The PDK used here is ASAP7 with modified .lib files: the timing, capacitance and power values were changed, while the .lef, .gds and wire RC files are unchanged. All results below are for the modified .lib, and differ from what the original PDK gives.

## src/rtl/sar_pkg.sv

```systemverilog
// Shared constants for the successive-approximation search controller:
// FSM state encoding and the default operand width.
package sar_pkg;

    localparam int DEFAULT_WIDTH = 4;

    typedef enum logic [1:0] {
        IDLE   = 2'd0,
        SEARCH = 2'd1
    } sar_state_t;

endpackage

```

## src/rtl/sar_search_ctrl.sv

```systemverilog
// Successive-approximation search controller: drives trial values onto a
// magnitude comparator's B operand and resolves the unknown A operand MSB-first.
module sar_search_ctrl
    import sar_pkg::*;
#(
    parameter int WIDTH = DEFAULT_WIDTH
) (
    input  logic             clk,
    input  logic             rst,
    input  logic             start,
    input  logic             A_gt_B,
    input  logic             A_lt_B,
    input  logic             A_eq_B,
    output logic [WIDTH-1:0] trial,
    output logic             busy,
    output logic             done,
    output logic             hit,
    output logic             err,
    output logic [WIDTH-1:0] result
);

    localparam int IW = $clog2(WIDTH);
    localparam logic [WIDTH-1:0] TRIAL_MSB = {1'b1, {(WIDTH-1){1'b0}}};
    localparam logic [IW-1:0]    IDX_TOP   = IW'(WIDTH - 1);

    sar_state_t       state, state_n;
    logic [IW-1:0]    idx, idx_n;
    logic [WIDTH-1:0] trial_n, result_n;
    logic             busy_n, done_n, hit_n, err_n;

    logic [2:0]       flags;
    logic             flags_onehot;
    logic [WIDTH-1:0] resolved;
    logic [WIDTH-1:0] next_trial;

    assign flags        = {A_gt_B, A_lt_B, A_eq_B};
    assign flags_onehot = (flags == 3'b100) || (flags == 3'b010) || (flags == 3'b001);

    always_ff @(posedge clk) begin
        if (rst) begin
            state  <= IDLE;
            idx    <= IDX_TOP;
            trial  <= '0;
            result <= '0;
            busy   <= 1'b0;
            done   <= 1'b0;
            hit    <= 1'b0;
            err    <= 1'b0;
        end else begin
            state  <= state_n;
            idx    <= idx_n;
            trial  <= trial_n;
            result <= result_n;
            busy   <= busy_n;
            done   <= done_n;
            hit    <= hit_n;
            err    <= err_n;
        end
    end

    always_comb begin
        state_n  = state;
        idx_n    = idx;
        trial_n  = trial;
        result_n = result;
        busy_n   = busy;
        hit_n    = hit;
        done_n   = 1'b0;
        err_n    = 1'b0;

        // Bit under test is kept when A is above the trial, dropped when below;
        // the next lower bit then becomes the new tentative one.
        resolved      = trial;
        resolved[idx] = A_gt_B;
        next_trial    = resolved;
        next_trial[idx - IW'(1)] = 1'b1;

        case (state)
            IDLE: begin
                trial_n = '0;
                busy_n  = 1'b0;
                if (start) begin
                    trial_n = TRIAL_MSB;
                    idx_n   = IDX_TOP;
                    busy_n  = 1'b1;
                    hit_n   = 1'b0;
                    state_n = SEARCH;
                end
            end

            SEARCH: begin
                if (!flags_onehot) begin
                    err_n    = 1'b1;
                    result_n = '0;
                    hit_n    = 1'b0;
                    busy_n   = 1'b0;
                    trial_n  = '0;
                    state_n  = IDLE;
                end else if (A_eq_B) begin
                    result_n = trial;
                    hit_n    = 1'b1;
                    done_n   = 1'b1;
                    busy_n   = 1'b0;
                    trial_n  = '0;
                    state_n  = IDLE;
                end else if (idx == '0) begin
                    result_n = resolved;
                    hit_n    = 1'b0;
                    done_n   = 1'b1;
                    busy_n   = 1'b0;
                    trial_n  = '0;
                    state_n  = IDLE;
                end else begin
                    trial_n = next_trial;
                    idx_n   = idx - IW'(1);
                end
            end

            default: begin
                trial_n = '0;
                busy_n  = 1'b0;
                state_n = IDLE;
            end
        endcase
    end

endmodule

```

## config.mk

```make
export PLATFORM = asap7
export DESIGN_NAME = sar_search_ctrl
export DESIGN_NICKNAME = d
export VERILOG_FILES = /design/src/rtl/sar_pkg.sv /design/src/rtl/sar_search_ctrl.sv
export SDC_FILE = /design/constraint.sdc
export NUM_CORES = 1
export LEC_CHECK = 0
export ABC_AREA = 1
export BC_NLDM_LIB_FILES = /design/modified/asap7sc7p5t_AO_RVT_FF_nldm_211120.lib /design/modified/asap7sc7p5t_INVBUF_RVT_FF_nldm_220122.lib /design/modified/asap7sc7p5t_OA_RVT_FF_nldm_211120.lib /design/modified/asap7sc7p5t_SIMPLE_RVT_FF_nldm_211120.lib /design/modified/asap7sc7p5t_SEQ_RVT_FF_nldm_220123.lib
export BUFFER_PORTS_ARGS = -buffer_cell BUFx2_ASAP7_75t_R
export CAP_MARGIN = 40
export CORE_MARGIN = 1.2
export CORE_UTILIZATION = 45
export CORNER = BC
export DETAILED_ROUTE_END_ITERATION = 6
export HOLD_SLACK_MARGIN = 6.0
export PLACE_DENSITY_LB_ADDON = 0.3
export SKIP_CTS_REPAIR_TIMING = 1
export SYNTH_ARGS = -nofsm -noshare
export SYNTH_HDL_FRONTEND = slang
export SYNTH_SLANG_ARGS = --single-unit
```

## constraint.sdc

```tcl
# times in ps, capacitances in fF
create_clock -name clk -period 110 [get_ports clk]
set_input_delay 16.5 -clock clk [delete_from_list [all_inputs] [get_ports clk]]
set_output_delay 16.5 -clock clk [all_outputs]
set_load 0.5 [all_outputs]
```

## asap7_excerpts/config.mk

```make
# Excerpt of asap7/config.mk
# The design's config.mk overrides what is set with ?=.
export DONT_USE_CELLS          = *x1p*_ASAP7* *xp*_ASAP7*
export DONT_USE_CELLS          += SDF* ICG*
export IO_PLACER_H             ?= M4
export IO_PLACER_V             ?= M5
export MIN_ROUTING_LAYER       ?= M2
export MIN_CLK_ROUTING_LAYER   ?= M4
export MAX_ROUTING_LAYER       ?= M7
```

## asap7_excerpts/tech.lef

```lef
# Excerpt of asap7/lef/asap7_tech_1x_201209.lef
LAYER M1
  TYPE ROUTING ;
  DIRECTION VERTICAL ;
  PITCH 0.036 ;
  WIDTH 0.018 ;
END M1
LAYER M2
  TYPE ROUTING ;
  DIRECTION HORIZONTAL ;
  WIDTH 0.018 ;
  PITCH 0.045 0.036 ;
END M2
LAYER M3
  TYPE ROUTING ;
  DIRECTION VERTICAL ;
  PITCH 0.036 ;
  WIDTH 0.018 ;
END M3
LAYER M4
  TYPE ROUTING ;
  DIRECTION HORIZONTAL ;
  PITCH 0.048 ;
  WIDTH 0.024 ;
END M4
LAYER M5
  TYPE ROUTING ;
  DIRECTION VERTICAL ;
  PITCH 0.048 ;
  WIDTH 0.024 ;
END M5
LAYER M6
  TYPE ROUTING ;
  DIRECTION HORIZONTAL ;
  PITCH 0.064 ;
  WIDTH 0.032 ;
END M6
LAYER M7
  TYPE ROUTING ;
  DIRECTION VERTICAL ;
  PITCH 0.064 ;
  WIDTH 0.032 ;
  TYPE ROUTING ;
  DIRECTION VERTICAL ;
END M7
# Excerpt of asap7/lef/asap7sc7p5t_28_R_1x_220121a.lef
SITE asap7sc7p5t
  CLASS CORE ;
  SIZE 0.054 BY 0.270 ;
END asap7sc7p5t
```

## asap7_excerpts/setRC.tcl

```tcl
# Excerpt of asap7/setRC.tcl
# Resistance in kohm and capacitance in fF, per um of wire. Final timing uses extracted values instead.
set_layer_rc -layer M2 -resistance 4.62311E-02 -capacitance 1.84542E-01
set_layer_rc -layer M3 -resistance 3.63251E-02 -capacitance 1.53955E-01
set_layer_rc -layer M4 -resistance 2.03083E-02 -capacitance 1.89434E-01
set_layer_rc -layer M5 -resistance 1.93005E-02 -capacitance 1.71593E-01
set_layer_rc -layer M6 -resistance 1.18619E-02 -capacitance 1.76146E-01
set_layer_rc -layer M7 -resistance 1.25311E-02 -capacitance 1.47030E-01
set_wire_rc -signal -resistance 3.23151E-02 -capacitance 1.73323E-01
set_wire_rc -clock -resistance 5.13971E-02 -capacitance 1.44549E-01
```

## asap7_excerpts/modified/cells.lib

```liberty
/* modified .lib: these are not the original PDK's values */
/* Excerpt of the modified library that the flow read. It holds, for a selection of cell families,
   the type with the most instances after synthesis (run 1). It also covers part of the worst setup
   path after layout (run 1). Some of that path's arcs have their delay table, with only the index
   points near the path's slews and loads. Further tables are examples, with their first few index
   points only. All files have the units and conditions of the first. Everything else is left out.
   */
/* /design/modified/asap7sc7p5t_AO_RVT_FF_nldm_211120.lib (modified) */
library (asap7sc7p5t_AO_RVT_FF_nldm_211120) {
  delay_model : table_lookup;
  capacitive_load_unit (1,ff);
  leakage_power_unit : "1pW";
  time_unit : "1ps";
  voltage_unit : "1V";
  nom_voltage : 0.77;
  lu_table_template (delay_template_7x7_x1) {
    variable_1 : input_net_transition;
    variable_2 : total_output_net_capacitance;
  }
  cell (AOI21x1_ASAP7_75t_R) {
    area : 0.11664;
    leakage_power () {
      value : 59.7865;
    }
    pin (Y) {
      direction : output;
      function : "(!A1 * !B) + (!A2 * !B)";
      timing () {
        related_pin : "A1";
        timing_sense : negative_unate;
        timing_type : combinational;
        cell_rise (delay_template_7x7_x1) {
          index_1 ("5, 10");
          index_2 ("0.36, 0.72");
          values ( \
            "5.43101, 6.37398", \
            "6.2866, 7.33489" \
          );
        }
      }
    }
    pin (A1) {
      direction : input;
      capacitance : 1.153;
    }
    pin (A2) {
      direction : input;
      capacitance : 1.01349;
    }
    pin (B) {
      direction : input;
      capacitance : 1.15471;
    }
  }
}
/* /design/modified/asap7sc7p5t_INVBUF_RVT_FF_nldm_220122.lib (modified) */
library (asap7sc7p5t_INVBUF_RVT_FF_nldm_211120) {
  lu_table_template (delay_template_7x7_x1) {
    variable_1 : input_net_transition;
    variable_2 : total_output_net_capacitance;
  }
  cell (BUFx2_ASAP7_75t_R) {
    area : 0.0729;
    pin (Y) {
      direction : output;
      function : "A";
      timing () {
        related_pin : "A";
        timing_sense : positive_unate;
        timing_type : combinational;
        cell_fall (delay_template_7x7_x1) {
          index_1 ("10, 20, 40");
          index_2 ("1.44, 2.88, 5.76");
          values ( \
            "15.1833, 17.4176, 21.2416", \
            "18.3402, 20.5832, 24.41", \
            "23.1422, 25.5159, 29.4732" \
          );
        }
      }
    }
    pin (A) {
      direction : input;
      capacitance : 0.611665;
    }
  }
  cell (BUFx6f_ASAP7_75t_R) {
    area : 0.1458;
    leakage_power () {
      value : 224.4;
    }
    pin (Y) {
      direction : output;
      function : "A";
    }
    pin (A) {
      direction : input;
      capacitance : 1.41315;
    }
  }
  cell (INVx1_ASAP7_75t_R) {
    area : 0.04374;
    leakage_power () {
      value : 33.9208;
    }
    pin (Y) {
      direction : output;
      function : "!A";
      timing () {
        related_pin : "A";
        timing_sense : negative_unate;
        timing_type : combinational;
        cell_fall (delay_template_7x7_x1) {
          index_1 ("10, 20");
          index_2 ("1.44, 2.88, 5.76");
          values ( \
            "6.90494, 9.89164, 15.6379", \
            "8.83937, 12.4922, 18.4868" \
          );
        }
      }
    }
    pin (A) {
      direction : input;
      capacitance : 0.642693;
    }
  }
}
/* /design/modified/asap7sc7p5t_OA_RVT_FF_nldm_211120.lib (modified) */
library (asap7sc7p5t_OA_RVT_FF_nldm_211120) {
  lu_table_template (delay_template_7x7_x1) {
    variable_1 : input_net_transition;
    variable_2 : total_output_net_capacitance;
  }
  power_lut_template (power_template_7x7_x1) {
    variable_1 : input_transition_time;
    variable_2 : total_output_net_capacitance;
  }
  cell (OAI21x1_ASAP7_75t_R) {
    area : 0.11664;
    leakage_power () {
      value : 101.648;
    }
    pin (Y) {
      direction : output;
      function : "(!A1 * !A2) + (!B)";
      timing () {
        related_pin : "A1";
        timing_sense : negative_unate;
        timing_type : combinational;
        cell_rise (delay_template_7x7_x1) {
          index_1 ("5, 10, 20");
          index_2 ("0.72, 1.44, 2.88");
          values ( \
            "5.79432, 7.25043, 10.0677", \
            "6.93844, 8.3717, 11.1976", \
            "8.84784, 10.6206, 13.6477" \
          );
        }
      }
      internal_power () {
        related_pin : "B";
        when : "(!A1 * A2)";
        rise_power (power_template_7x7_x1) {
          index_1 ("5, 10");
          index_2 ("0.72, 1.44, 2.88");
          values ( \
            "0.219682, 0.22393, 0.229838", \
            "0.214593, 0.217156, 0.222572" \
          );
        }
      }
    }
    pin (A1) {
      direction : input;
      capacitance : 1.06572;
    }
    pin (A2) {
      direction : input;
      capacitance : 0.927871;
    }
    pin (B) {
      direction : input;
      capacitance : 1.18585;
    }
  }
}
/* /design/modified/asap7sc7p5t_SIMPLE_RVT_FF_nldm_211120.lib (modified) */
library (asap7sc7p5t_SIMPLE_RVT_FF_nldm_250407) {
  lu_table_template (delay_template_7x7) {
    variable_1 : input_net_transition;
    variable_2 : total_output_net_capacitance;
  }
  power_lut_template (power_template_7x7) {
    variable_1 : input_transition_time;
    variable_2 : total_output_net_capacitance;
  }
  cell (AND2x2_ASAP7_75t_R) {
    area : 0.08748;
    cell_leakage_power : 74.9394;
    leakage_power () {
      value : 74.9394;
    }
    pin (Y) {
      direction : output;
      function : "(A * B)";
      timing () {
        related_pin : "A";
        timing_sense : positive_unate;
        timing_type : combinational;
        cell_rise (delay_template_7x7) {
          index_1 ("5, 10");
          index_2 ("1.44, 2.88, 5.76");
          values ( \
            "10.4085, 12.1907, 15.2651", \
            "11.1032, 12.8837, 15.9541" \
          );
        }
      }
    }
    pin (A) {
      direction : input;
      capacitance : 0.531595;
    }
    pin (B) {
      direction : input;
      capacitance : 0.54239;
    }
  }
  cell (NAND2x1_ASAP7_75t_R) {
    area : 0.08748;
    cell_leakage_power : 66.4507;
    leakage_power () {
      value : 66.4507;
    }
    pin (Y) {
      direction : output;
      function : "(!A) + (!B)";
      timing () {
        related_pin : "A";
        timing_sense : negative_unate;
        timing_type : combinational;
        cell_rise (delay_template_7x7) {
          index_1 ("5, 10, 20");
          index_2 ("0.72, 1.44");
          values ( \
            "5.50601, 6.92761", \
            "6.66973, 8.09982", \
            "8.72895, 10.4305" \
          );
        }
      }
      internal_power () {
        related_pin : "B";
        rise_power (power_template_7x7) {
          index_1 ("5, 10, 20");
          index_2 ("0.72, 1.44");
          values ( \
            "0.207194, 0.22653", \
            "0.188973, 0.205749", \
            "0.182531, 0.192567" \
          );
        }
      }
    }
    pin (A) {
      direction : input;
      capacitance : 0.820025;
    }
    pin (B) {
      direction : input;
      capacitance : 0.821218;
    }
  }
  cell (NOR2x1_ASAP7_75t_R) {
    area : 0.08748;
    cell_leakage_power : 32.111;
    leakage_power () {
      value : 32.111;
    }
    pin (Y) {
      direction : output;
      function : "(!A * !B)";
      timing () {
        related_pin : "A";
        timing_sense : negative_unate;
        timing_type : combinational;
        cell_rise (delay_template_7x7) {
          index_1 ("5, 10, 20");
          index_2 ("0.72, 1.44, 2.88");
          values ( \
            "6.93307, 8.86336, 12.6387", \
            "8.1784, 10.1703, 13.9646", \
            "9.78279, 12.1577, 16.3737" \
          );
        }
      }
    }
    pin (A) {
      direction : input;
      capacitance : 1.14391;
    }
    pin (B) {
      direction : input;
      capacitance : 1.1594;
    }
  }
  cell (OR4x1_ASAP7_75t_R) {
    area : 0.10206;
    cell_leakage_power : 53.2663;
    leakage_power () {
      value : 53.2663;
    }
    pin (Y) {
      direction : output;
      function : "(A) + (B) + (C) + (D)";
      timing () {
        related_pin : "A";
        timing_sense : positive_unate;
        timing_type : combinational;
        cell_rise (delay_template_7x7) {
          index_1 ("5, 10");
          index_2 ("0.72, 1.44, 2.88");
          values ( \
            "5.6387, 6.80294, 8.98638", \
            "6.44437, 7.61001, 9.79983" \
          );
        }
      }
    }
    pin (A) {
      direction : input;
      capacitance : 0.505836;
    }
    pin (B) {
      direction : input;
      capacitance : 0.472507;
    }
    pin (C) {
      direction : input;
      capacitance : 0.471497;
    }
    pin (D) {
      direction : input;
      capacitance : 0.485441;
    }
  }
  cell (XOR2x2_ASAP7_75t_R) {
    area : 0.16038;
    cell_leakage_power : 223.962;
    leakage_power () {
      value : 223.962;
    }
    pin (Y) {
      direction : output;
      function : "(A * !B) + (!A * B)";
      timing () {
        related_pin : "A";
        timing_sense : non_unate;
        timing_type : combinational;
        cell_rise (delay_template_7x7) {
          index_1 ("5, 10, 20");
          index_2 ("1.44, 2.88, 5.76");
          values ( \
            "13.3784, 14.8757, 17.4245", \
            "14.2282, 15.7279, 18.2762", \
            "15.7062, 17.2071, 19.757" \
          );
        }
      }
    }
    pin (A) {
      direction : input;
      capacitance : 0.766786;
    }
    pin (B) {
      direction : input;
      capacitance : 0.83294;
    }
  }
}
/* /design/modified/asap7sc7p5t_SEQ_RVT_FF_nldm_220123.lib (modified) */
library (asap7sc7p5t_SEQ_RVT_FF_nldm_220123) {
  lu_table_template (delay_template_7x7) {
    variable_1 : input_net_transition;
    variable_2 : total_output_net_capacitance;
  }
  power_lut_template (passive_power_template_7x1) {
    variable_1 : input_transition_time;
  }
  cell (DFFHQNx1_ASAP7_75t_R) {
    area : 0.2916;
    leakage_power () {
      value : 116.037;
    }
    pin (QN) {
      direction : output;
      function : "IQN";
      timing () {
        related_pin : "CLK";
        timing_sense : non_unate;
        timing_type : rising_edge;
        cell_rise (delay_template_7x7) {
          index_1 ("20, 40");
          index_2 ("1.44, 2.88");
          values ( \
            "29.2697, 33.1362", \
            "31.9052, 35.7703" \
          );
        }
      }
    }
    pin (CLK) {
      direction : input;
      capacitance : 0.469809;
      internal_power () {
        when : "(!D * !QN)";
        fall_power (passive_power_template_7x1) {
          index_1 ("5, 10");
          values ( \
            "0.430663, 0.427187" \
          );
        }
      }
    }
    pin (D) {
      direction : input;
      capacitance : 0.559215;
    }
    ff (IQN,IQNN) {
      clocked_on : "CLK";
      next_state : "!D";
    }
  }
}
```

The following results are with the modified .lib, not the original.
Cells and area after synthesis (run 1), for the excerpt's cell types
Cells by type
  NAND2x1: count 24, total area 2.100 µm²
  INVx1: count 22, total area 0.962 µm²
  DFFHQNx1: count 15, total area 4.374 µm²
  OAI21x1: count 14, total area 1.633 µm²
  AOI21x1: count 3, total area 0.350 µm²
  OR4x1: count 3, total area 0.306 µm²
  BUFx6f: count 2, total area 0.292 µm²
  AND2x2: count 2, total area 0.175 µm²
  NOR2x1: count 2, total area 0.175 µm²
  XOR2x2: count 1, total area 0.160 µm²
  other types (12): count 34, total area 3.791 µm²
  total: count 122, total area 14.318 µm²

Slew, load and delay along the final worst setup path (run 1)
With extracted wires. A load is pins plus wire; the timer also models wire resistance, so a delay can differ from the table's value at that load.
Launch
  kind: register -> output
  clock arrival at the launching flip-flop: 32.6 ps
Arc by arc
  DFFHQNx1: pins CLK -> QN, edge in and out rise -> rise, wire delay to the input 0.0 ps, slew at the input 21.2 ps, fanout 2, output load 2.27 fF, arc delay 31.6 ps
  INVx1: pins A -> Y, edge in and out rise -> fall, wire delay to the input 0.1 ps, slew at the input 16.1 ps, fanout 2, output load 1.73 fF, arc delay 8.7 ps
  BUFx2: pins A -> Y, edge in and out fall -> fall, wire delay to the input 0.1 ps, slew at the input 11.0 ps, fanout 1, output load 0.64 fF, arc delay 14.3 ps
End of the path
  arrival time: 87.4 ps
  required time: 93.5 ps
  setup slack: 6.1 ps

The following results are with the modified .lib, not the original.
==> results of run 1 <==
-- layout make-up --
cell class,instances,area (µm²)
flip-flops and latches,15,4.39
inverters,35,1.75
well taps,40,1.17
clock buffers,4,0.365
repair buffers,26,2.00
multi-input cells,68,7.70
fillers,169,12.7
-- sequential cells by signal (all words and copies together), names as in the netlist --
register  count
state         1
hit           1
trial         4
busy          1
idx           2
result        4
err           1
done          1
-- cells by family (layout without fill, tap and decap cells) --
group | after synthesis | after routing | synth area share, %
buffers and inverters | 39 | 65 | 15.7
and+or+nand+nor | 47 | 47 | 36.6
AOI/OAI and AO/OA | 20 | 20 | 16.1
xor gates and xnor gates | 1 | 1 | 1.12
DFF | 15 | 15 | 30.5
-- how the worst max path moves through the flow --
stage,to,cells past startpoint
3_3_place_gp,trial[3]$_SDFF_PP0_,9
6_report,trial[0],2
2_1_floorplan,trial[1]$_SDFF_PP0_,6
5_1_grt,trial[0],2
4_1_cts,result[1]$_SDFFE_PP0P_,7
3_5_place_dp,trial[3]$_SDFF_PP0_,9
-- per-stage QoR --
step	power (mW)	hold slack [ps]	cell area, µm²	worst slack [ps]	cells
after floorplan	0.198	23.9	14.3	6.37	122
after detailed placement	0.217	30.4	16.8	1.17	182
after global routing	0.356	12.8	17.4	1.04	188
after CTS	0.341	5.30	17.2	4.52	186
final	0.340	13.0	17.4	6.09	188
after global placement	0.217	30.2	16.8	2.30	182
-- power by group through the flow --
stage / Clock [mW] / Combinational, mW / Sequential [mW]
final: 0.127 / 0.0828 / 0.131
after global placement: 0 / 0.0815 / 0.135
after CTS: 0.128 / 0.0821 / 0.131
after global routing: 0.137 / 0.0882 / 0.131
after detailed placement: 0 / 0.0818 / 0.136
after floorplan: 0 / 0.0648 / 0.134
-- per-layer routing --
| metal | track usage (%) | vias to the layer above | share of wire [%] |
|---|---|---|---|
| M7 | 0 | - | 0 |
| M2 | 10.5 | 517 | 40 |
| M3 | 9.06 | 53 | 47 |
| M5 | 1.59 | 0 | 3.8 |
| M1 | - | 413 | - |
| M6 | 0 | 0 | 0 |
| M4 | 1.92 | 13 | 8.1 |
-- placed cells by master, fill, tap and decap left out --
master    synthesis  routed
NAND3x2           2       2
AND2x2            2       2
NOR2x1            2       2
BUFx6f            2       1
OA211x2           1       1
NAND2x2           4       4
NAND2x1          24      24
NAND3x1           6       6
INVx3             2       2
INVx2            11      11
BUFx3             1       7
DFFHQNx2          0       1
BUFx2             0      22
AOI21x1           3       3
OR4x1             3       3
XOR2x2            1       1
DFFHQNx1         15      14
OA21x2            2       2
OR3x1             1       1
INVx1            22      22
OAI21x1          14      14
OR2x2             2       2
AND3x1            1       1
-- worst max-delay path: cells and delay by family, from the launching register on --
family	cells	cell delay (ps)
buffers and inverters	2	23
flip-flops	1	32
==> results.sh, run 1 <==
export IMPL_min_path_cells=6
export IMPL_path_class="reg2out"
export IMPL_post_route_drc_count=0
export IMPL_wl_m4_um=19
export IMPL_yosysWarningCount=1
export IMPL_regToRegSetupSlack_ps=6
export IMPL_crit_path_start_kind="flip-flop"
export IMPL_cts_htree_levels=1
export IMPL_grt_max_degree=10
export IMPL_netlist_top_cells_area="DFFHQNx1, NAND2x1, OAI21x1, INVx1, NAND3x1"
export IMPL_hp_class="in2reg"
export IMPL_grt_pass1_vias=976
export IMPL_vias=996
export IMPL_portBuffers=17
export IMPL_die_h_um=8.04
export IMPL_r2r_start="idx[0]$_SDFFE_PP1P_"
export IMPL_start_util_pct=47.7
export IMPL_grt_usage_pct=4.73
export IMPL_grt_pass1_wl_um=409
export IMPL_synth_top_area_share_pct=30.5
export IMPL_synth_nets=128
export IMPL_synth_ff_type="DFFHQNx1"
export IMPL_worstHoldStart="A_lt_B"
export IMPL_min_to="hit$_SDFFE_PP0P_"
export IMPL_crit_chain="INVx1 > BUFx2"
export IMPL_core_um2=30.0
export IMPL_status="complete, no violations"
export IMPL_yosysMostFrequentCell="NAND2x1"
export IMPL_synth_commonest_cells="NAND2x1, INVx1, DFFHQNx1, OAI21x1, INVx2"
export IMPL_cp_data_required_time_ps=94
export IMPL_clock_sinks=15
export IMPL_avgSynthCellArea_um2=0.117
export IMPL_syn_to_final_growth_pct=21.3
export IMPL_clkLatencyLatePin_ps=33
export IMPL_cp_slowest_cell="DFFHQNx1"
export IMPL_drv_slew=0
export IMPL_ys_types=22
export IMPL_globalplace_congestion=0.463
export IMPL_powerDensity_mw_per_mm2=19600
export IMPL_clock_root_buffer="BUFx2"
export IMPL_cp_max_fo=2
export IMPL_leakage_nw=10.0
export IMPL_clkPwrFrac_pct=37.2
export IMPL_syn_area_um2=14.3
export IMPL_dp_hpwl_um=196
export IMPL_finalCritPeriodShare_pct=94.5
export IMPL_max_cap_viol_count=0
export IMPL_final_setup_viol_count=0
export IMPL_cts_buffers=3
export IMPL_synthArstFlopShare_pct=0
export IMPL_yosysTopAreaCell="DFFHQNx1"
export IMPL_rsz0062_at_grt="false"
export IMPL_worstMarginPinSlew_ps=46.9
export IMPL_min_period_ps=104
export IMPL_arrival_ps=87
export IMPL_crit_start="trial[0]$_SDFF_PP0_"
export IMPL_detail_route_first_pass_iterations=2
export IMPL_drtAntennaViolNets=0
export IMPL_io_pins=18
export IMPL_wl_per_cell_um=1.24
export IMPL_wl_um=234
export IMPL_skew_ps=2.29
export IMPL_die_area_um2=64.6
export IMPL_p_seq_share_pct=38.4
export IMPL_worstRegToRegCells=7
export IMPL_comb_power_share_pct=24.4
export IMPL_drt_m2_wl_um=94
export IMPL_fin_util_pct=57.8
export IMPL_num_antenna_cells=0
export IMPL_p_int_mw=0.211
export IMPL_ys_seq_elements=15
export IMPL_setup_tns_final_ps=0
export IMPL_grt_ovfl_total=0
export IMPL_row_count=20
export IMPL_crit_path_end_kind="output port"
export IMPL_path_clk_slew_ps=21
export IMPL_switching_share_pct=38.0
export IMPL_ys_seq_area_share_pct=30.5
export IMPL_wl_m3_um=110
export IMPL_final_nets=155
export IMPL_cts_max_path_buffers=2
export IMPL_worst_path_largest_cell_delay_ps=32
export IMPL_synthCells=122
export IMPL_detail_route_iter0_violations=13
export IMPL_timing_rr_end="result[1]$_SDFFE_PP0P_"
export IMPL_fmax_mhz=9620
export IMPL_netSwitchingPower_mw=0.129
export IMPL_cts_tree="done"
export IMPL_hold_violations=0
export IMPL_drive_above_1_share_pct=39.2
export IMPL_ir_drop_mv=8.22
export IMPL_vias_per_cell=5.30
export IMPL_die_w_um=8.04
export IMPL_max_slew_margin_pct=85.3
Note: power is estimated with default switching activity, not from simulation.
==> run 2: changes to the inputs <==
CTS_CLUSTER_DIAMETER = 10   (was not set)
REMOVE_ABC_BUFFERS = 1   (was not set)
The following results are with the modified .lib, not the original.
==> results.sh, run 2 (synthesis gave the netlist of run 1 again) <==
export IMPL_netSwitchingPower_mw=0.127
export IMPL_path_clk_slew_ps=20
export IMPL_top_regs="result (4), trial (4), idx (2)"
export IMPL_clkPwrFrac_pct=37.2
export IMPL_drv_slew=0
export IMPL_r2r_start="idx[0]$_SDFFE_PP1P_"
export IMPL_cts_htree_levels=1
export IMPL_powerDensity_mw_per_mm2=19600
export IMPL_crit_path_end_kind="output port"
export IMPL_drive_above_1_share_pct=37.7
export IMPL_cts_max_path_buffers=2
export IMPL_grt_pass1_wl_um=403
export IMPL_comb_power_share_pct=23.7
export IMPL_grt_ovfl_total=0
export IMPL_finalCritPeriodShare_pct=95.1
export IMPL_die_w_um=8.04
export IMPL_final_common_cell="NAND2x1"
export IMPL_max_cap_viol_count=0
export IMPL_setup_tns_final_ps=0
export IMPL_p_int_mw=0.209
export IMPL_portBuffers=17
export IMPL_post_route_drc_count=0
export IMPL_cp_max_fo=2
export IMPL_worst_path_largest_cell_delay_ps=32
export IMPL_globalplace_congestion=0.451
export IMPL_syn_to_final_growth_pct=20.1
export IMPL_skew_ps=1.89
export IMPL_final_cell_mix="NAND2x1, INVx1, BUFx2, DFFHQNx1, OAI21x1"
export IMPL_clock_root_buffer="BUFx2"
export IMPL_drtAntennaViolNets=0
export IMPL_cts_buffers=3
export IMPL_cts_tree="done"
export IMPL_min_period_ps=105
export IMPL_wl_per_cell_um=1.21
export IMPL_clkLatencyLatePin_ps=33
export IMPL_fin_util_pct=57.2
export IMPL_grt_usage_pct=4.73
export IMPL_path_class="reg2out"
export IMPL_start_util_pct=47.7
export IMPL_crit_path_start_kind="flip-flop"
export IMPL_dp_hpwl_um=189
export IMPL_status="complete, no violations"
export IMPL_p_seq_share_pct=39.1
export IMPL_n_fill_cell=161
export IMPL_grt_pass1_vias=942
export IMPL_die_area_um2=64.6
export IMPL_crit_start="trial[0]$_SDFF_PP0_"
export IMPL_arrival_ps=88
export IMPL_total_power_mw=0.337
export IMPL_switching_share_pct=37.8
export IMPL_grt_max_degree=10
export IMPL_clock_sinks=15
export IMPL_leakage_nw=9.86
export IMPL_cp_slowest_cell="DFFHQNx1"
export IMPL_grt_busiest_layer="M2"
export IMPL_die_h_um=8.04
export IMPL_wl_um=225
export IMPL_vias_per_cell=4.84
export IMPL_row_count=20
export IMPL_hold_violations=0
export IMPL_ir_drop_mv=8.38
export IMPL_vias=901
export IMPL_worstMarginPinSlew_ps=44.5
export IMPL_max_slew_margin_pct=86.1
export IMPL_final_setup_viol_count=0
export IMPL_final_nets=153
export IMPL_fmax_mhz=9560
export IMPL_cp_data_required_time_ps=94
export IMPL_grt_use_m4_pct=1.92
export IMPL_io_pins=18
export IMPL_rsz0062_at_grt="false"
export IMPL_m3_usage_pct=8.92
export IMPL_hp_class="in2reg"
export IMPL_detail_route_iter0_violations=4
export IMPL_core_um2=30.0
export IMPL_detail_route_first_pass_iterations=2
export IMPL_grtUsagem2_pct=10.0
export IMPL_crit_chain="INVx1 > BUFx2"
export IMPL_worstHoldStart="start"
export IMPL_num_antenna_cells=0
[run 2: changes by cell type in the layout (fill, tap and decap cells not counted), sizes merged]
| cell | delta |
|---|---|
| BUF | -2 |
[run 2: worst paths after layout]
check,endpoint,slack [ps],cells past startpoint
worst min register to register,busy$_SDFFE_PP0P_,31,2
worst max register to register,result[2]$_SDFFE_PP0P_,6,7
worst min-delay path,busy$_SDFFE_PP0P_,6,4
worst max-delay path,trial[0],5,2
[run 2: area by class of cell]
cell class                      count  area (µm²)  share of cell area [%]
Inverter                           35        1.75                    10.2
Sequential cell                    15        4.37                    25.4
Timing Repair Buffer               24        1.84                    10.7
Clock buffer                        4       0.365                    2.12
Tap cell                           40        1.17                    6.79
Multi-Input combinational cell     68        7.70                    44.8
[run 2: per-layer routing]
metal  wire length (µm)  vias up
M1                    -      409
M2                   93      456
M3                  104       23
M4                   12       13
M5                   14        0
M6                    0        0
M7                    0        -
[run 2: worst max-delay path: cells and delay by family, from the launching register on]
family | cells | cell delay [ps]
flip-flops | 1 | 32
buffers and inverters | 2 | 23
[run 2: through the flow]
stage	hold WS (ps)	std cells	area, µm²	setup WS [ps]
2_1_floorplan	23.9	118	13.8	4.73
4_1_cts	4.18	185	17.1	4.63
6_report	5.88	186	17.2	5.39
5_1_grt	6.07	186	17.2	0.795
3_3_place_gp	30.3	181	16.8	4.24
3_5_place_dp	30.4	181	16.8	1.48
[run 2: power groups by stage]
stage	Sequential [mW]	Combinational, mW	Clock, mW
2_1_floorplan	0.137	0.0544	0
3_3_place_gp	0.136	0.0787	0
3_5_place_dp	0.136	0.0796	0
4_1_cts	0.132	0.0800	0.127
5_1_grt	0.132	0.0854	0.135
6_report	0.132	0.0798	0.125
==> run 3: changes to the inputs <==
CTS_CLUSTER_DIAMETER = 5   (was 10)
clock period = 107 ps   (was 110 ps; I/O delays follow)
The following results are with the modified .lib, not the original.
==> results.sh, run 3 (synthesis gave the netlist of run 1 again) <==
export IMPL_globalplace_congestion=0.453
export IMPL_hold_violations=0
export IMPL_cts_max_path_buffers=2
export IMPL_die_w_um=8.04
export IMPL_wl_per_cell_um=1.22
export IMPL_min_period_ps=103
export IMPL_n_fill_cell=180
export IMPL_portBuffers=17
export IMPL_fin_util_pct=58.1
export IMPL_status="complete, no violations"
export IMPL_ir_drop_mv=9.56
export IMPL_drt_m2_wl_um=91
export IMPL_crit_path_start_kind="flip-flop"
export IMPL_worst_path_largest_cell_delay_ps=32
export IMPL_detail_route_first_pass_iterations=2
export IMPL_post_route_drc_count=0
export IMPL_clock_sinks=15
export IMPL_cts_buffers=3
export IMPL_arrival_ps=87
export IMPL_final_cell_mix="NAND2x1, BUFx2, INVx1, DFFHQNx1, OAI21x1"
export IMPL_drtAntennaViolNets=0
export IMPL_grt_usage_pct=4.80
export IMPL_grt_pass1_vias=950
export IMPL_vias=959
export IMPL_die_area_um2=64.6
export IMPL_start_util_pct=47.7
export IMPL_total_power_mw=0.329
export IMPL_row_count=20
export IMPL_wl_m3_um=114
export IMPL_cts_htree_levels=1
export IMPL_fin_ws_ps=3.82
export IMPL_skew_ps=2.14
export IMPL_cp_data_required_time_ps=91
export IMPL_seqCellArea_um2=4.37
export IMPL_grt_ovfl_total=0
export IMPL_multi_input_area_um2=7.70
export IMPL_clock_root_buffer="BUFx2"
export IMPL_detail_route_iter0_violations=5
export IMPL_path_class="reg2out"
export IMPL_setup_tns_final_ps=0
export IMPL_num_antenna_cells=0
export IMPL_grt_pass1_wl_um=401
export IMPL_rsz0062_at_grt="false"
export IMPL_top_regs="result (4), trial (4), idx (2)"
export IMPL_drv_slew=0
export IMPL_leakage_nw=10.1
export IMPL_grt_max_degree=9
export IMPL_final_common_cell="NAND2x1"
export IMPL_pre_cts_slack_ps=-0.0800
export IMPL_finalCritPeriodShare_pct=96.4
export IMPL_die_h_um=8.04
export IMPL_drive_above_1_share_pct=39.3
export IMPL_max_cap_viol_count=0
export IMPL_path_clk_slew_ps=20
export IMPL_core_um2=30.0
export IMPL_powerDensity_mw_per_mm2=18800
export IMPL_worstMarginPinSlew_ps=31.7
export IMPL_wl_m4_um=14
export IMPL_final_setup_viol_count=0
export IMPL_syn_to_final_growth_pct=21.9
export IMPL_fmax_mhz=9690
export IMPL_crit_chain="INVx1 > BUFx2"
export IMPL_cp_slowest_cell="DFFHQNx1"
export IMPL_max_slew_margin_pct=90.1
export IMPL_dp_hpwl_um=194
export IMPL_final_nets=157
export IMPL_vias_per_cell=5.05
export IMPL_hp_class="in2reg"
export IMPL_cp_max_fo=2
export IMPL_clkLatencyLatePin_ps=32
export IMPL_crit_path_end_kind="output port"
export IMPL_io_pins=18
export IMPL_cts_tree="done"
export IMPL_wl_um=232
-- run 3: routing by layer --
metal  global-route usage (%)  share of wire (%)
M7                          0                  0
M2                       9.32                 39
M4                       1.74                6.0
M3                       10.0                 49
M5                       2.35                5.2
M6                          0                  0
-- run 3: final cells by class --
type	count	area share, %
Multi-Input combinational cell	68	44.1
Sequential cell	15	25.1
Timing Repair Buffer	28	12.4
Inverter	35	10.0
Tap cell	40	6.68
Clock buffer	4	1.67
-- run 3: critical path, delay by kind of cell (launching register included) --
family | cells | cell delay, ps
DFF | 1 | 32
buffers and inverters | 2 | 23
-- run 3: worst paths after layout --
check,endpoint,depth (start not counted),slack [ps],from
min,hit$_SDFFE_PP0P_,6,13,A_lt_B
max,trial[3],2,4,trial[3]$_SDFF_PP0_
max reg2reg,result[2]$_SDFFE_PP0P_,7,5,idx[0]$_SDFFE_PP1P_
min reg2reg,busy$_SDFFE_PP0P_,2,30,busy$_SDFFE_PP0P_
-- run 3: power breakdown --
group	total (mW)	internal (mW)	switching, mW
Combinational	0.0860	0.0312	0.0548
Sequential	0.135	0.129	0.00585
Clock	0.108	0.0409	0.0672
Total	0.329	0.201	0.128
-- run 3: stage by stage --
stage,hold WS (ps),cell area [µm²],std cells
after global routing,13.6,17.5,190
after floorplan,23.5,13.8,118
after CTS,2.84,17.2,187
after detailed placement,30.4,16.9,183
final,12.8,17.5,190
after global placement,30.4,16.9,183
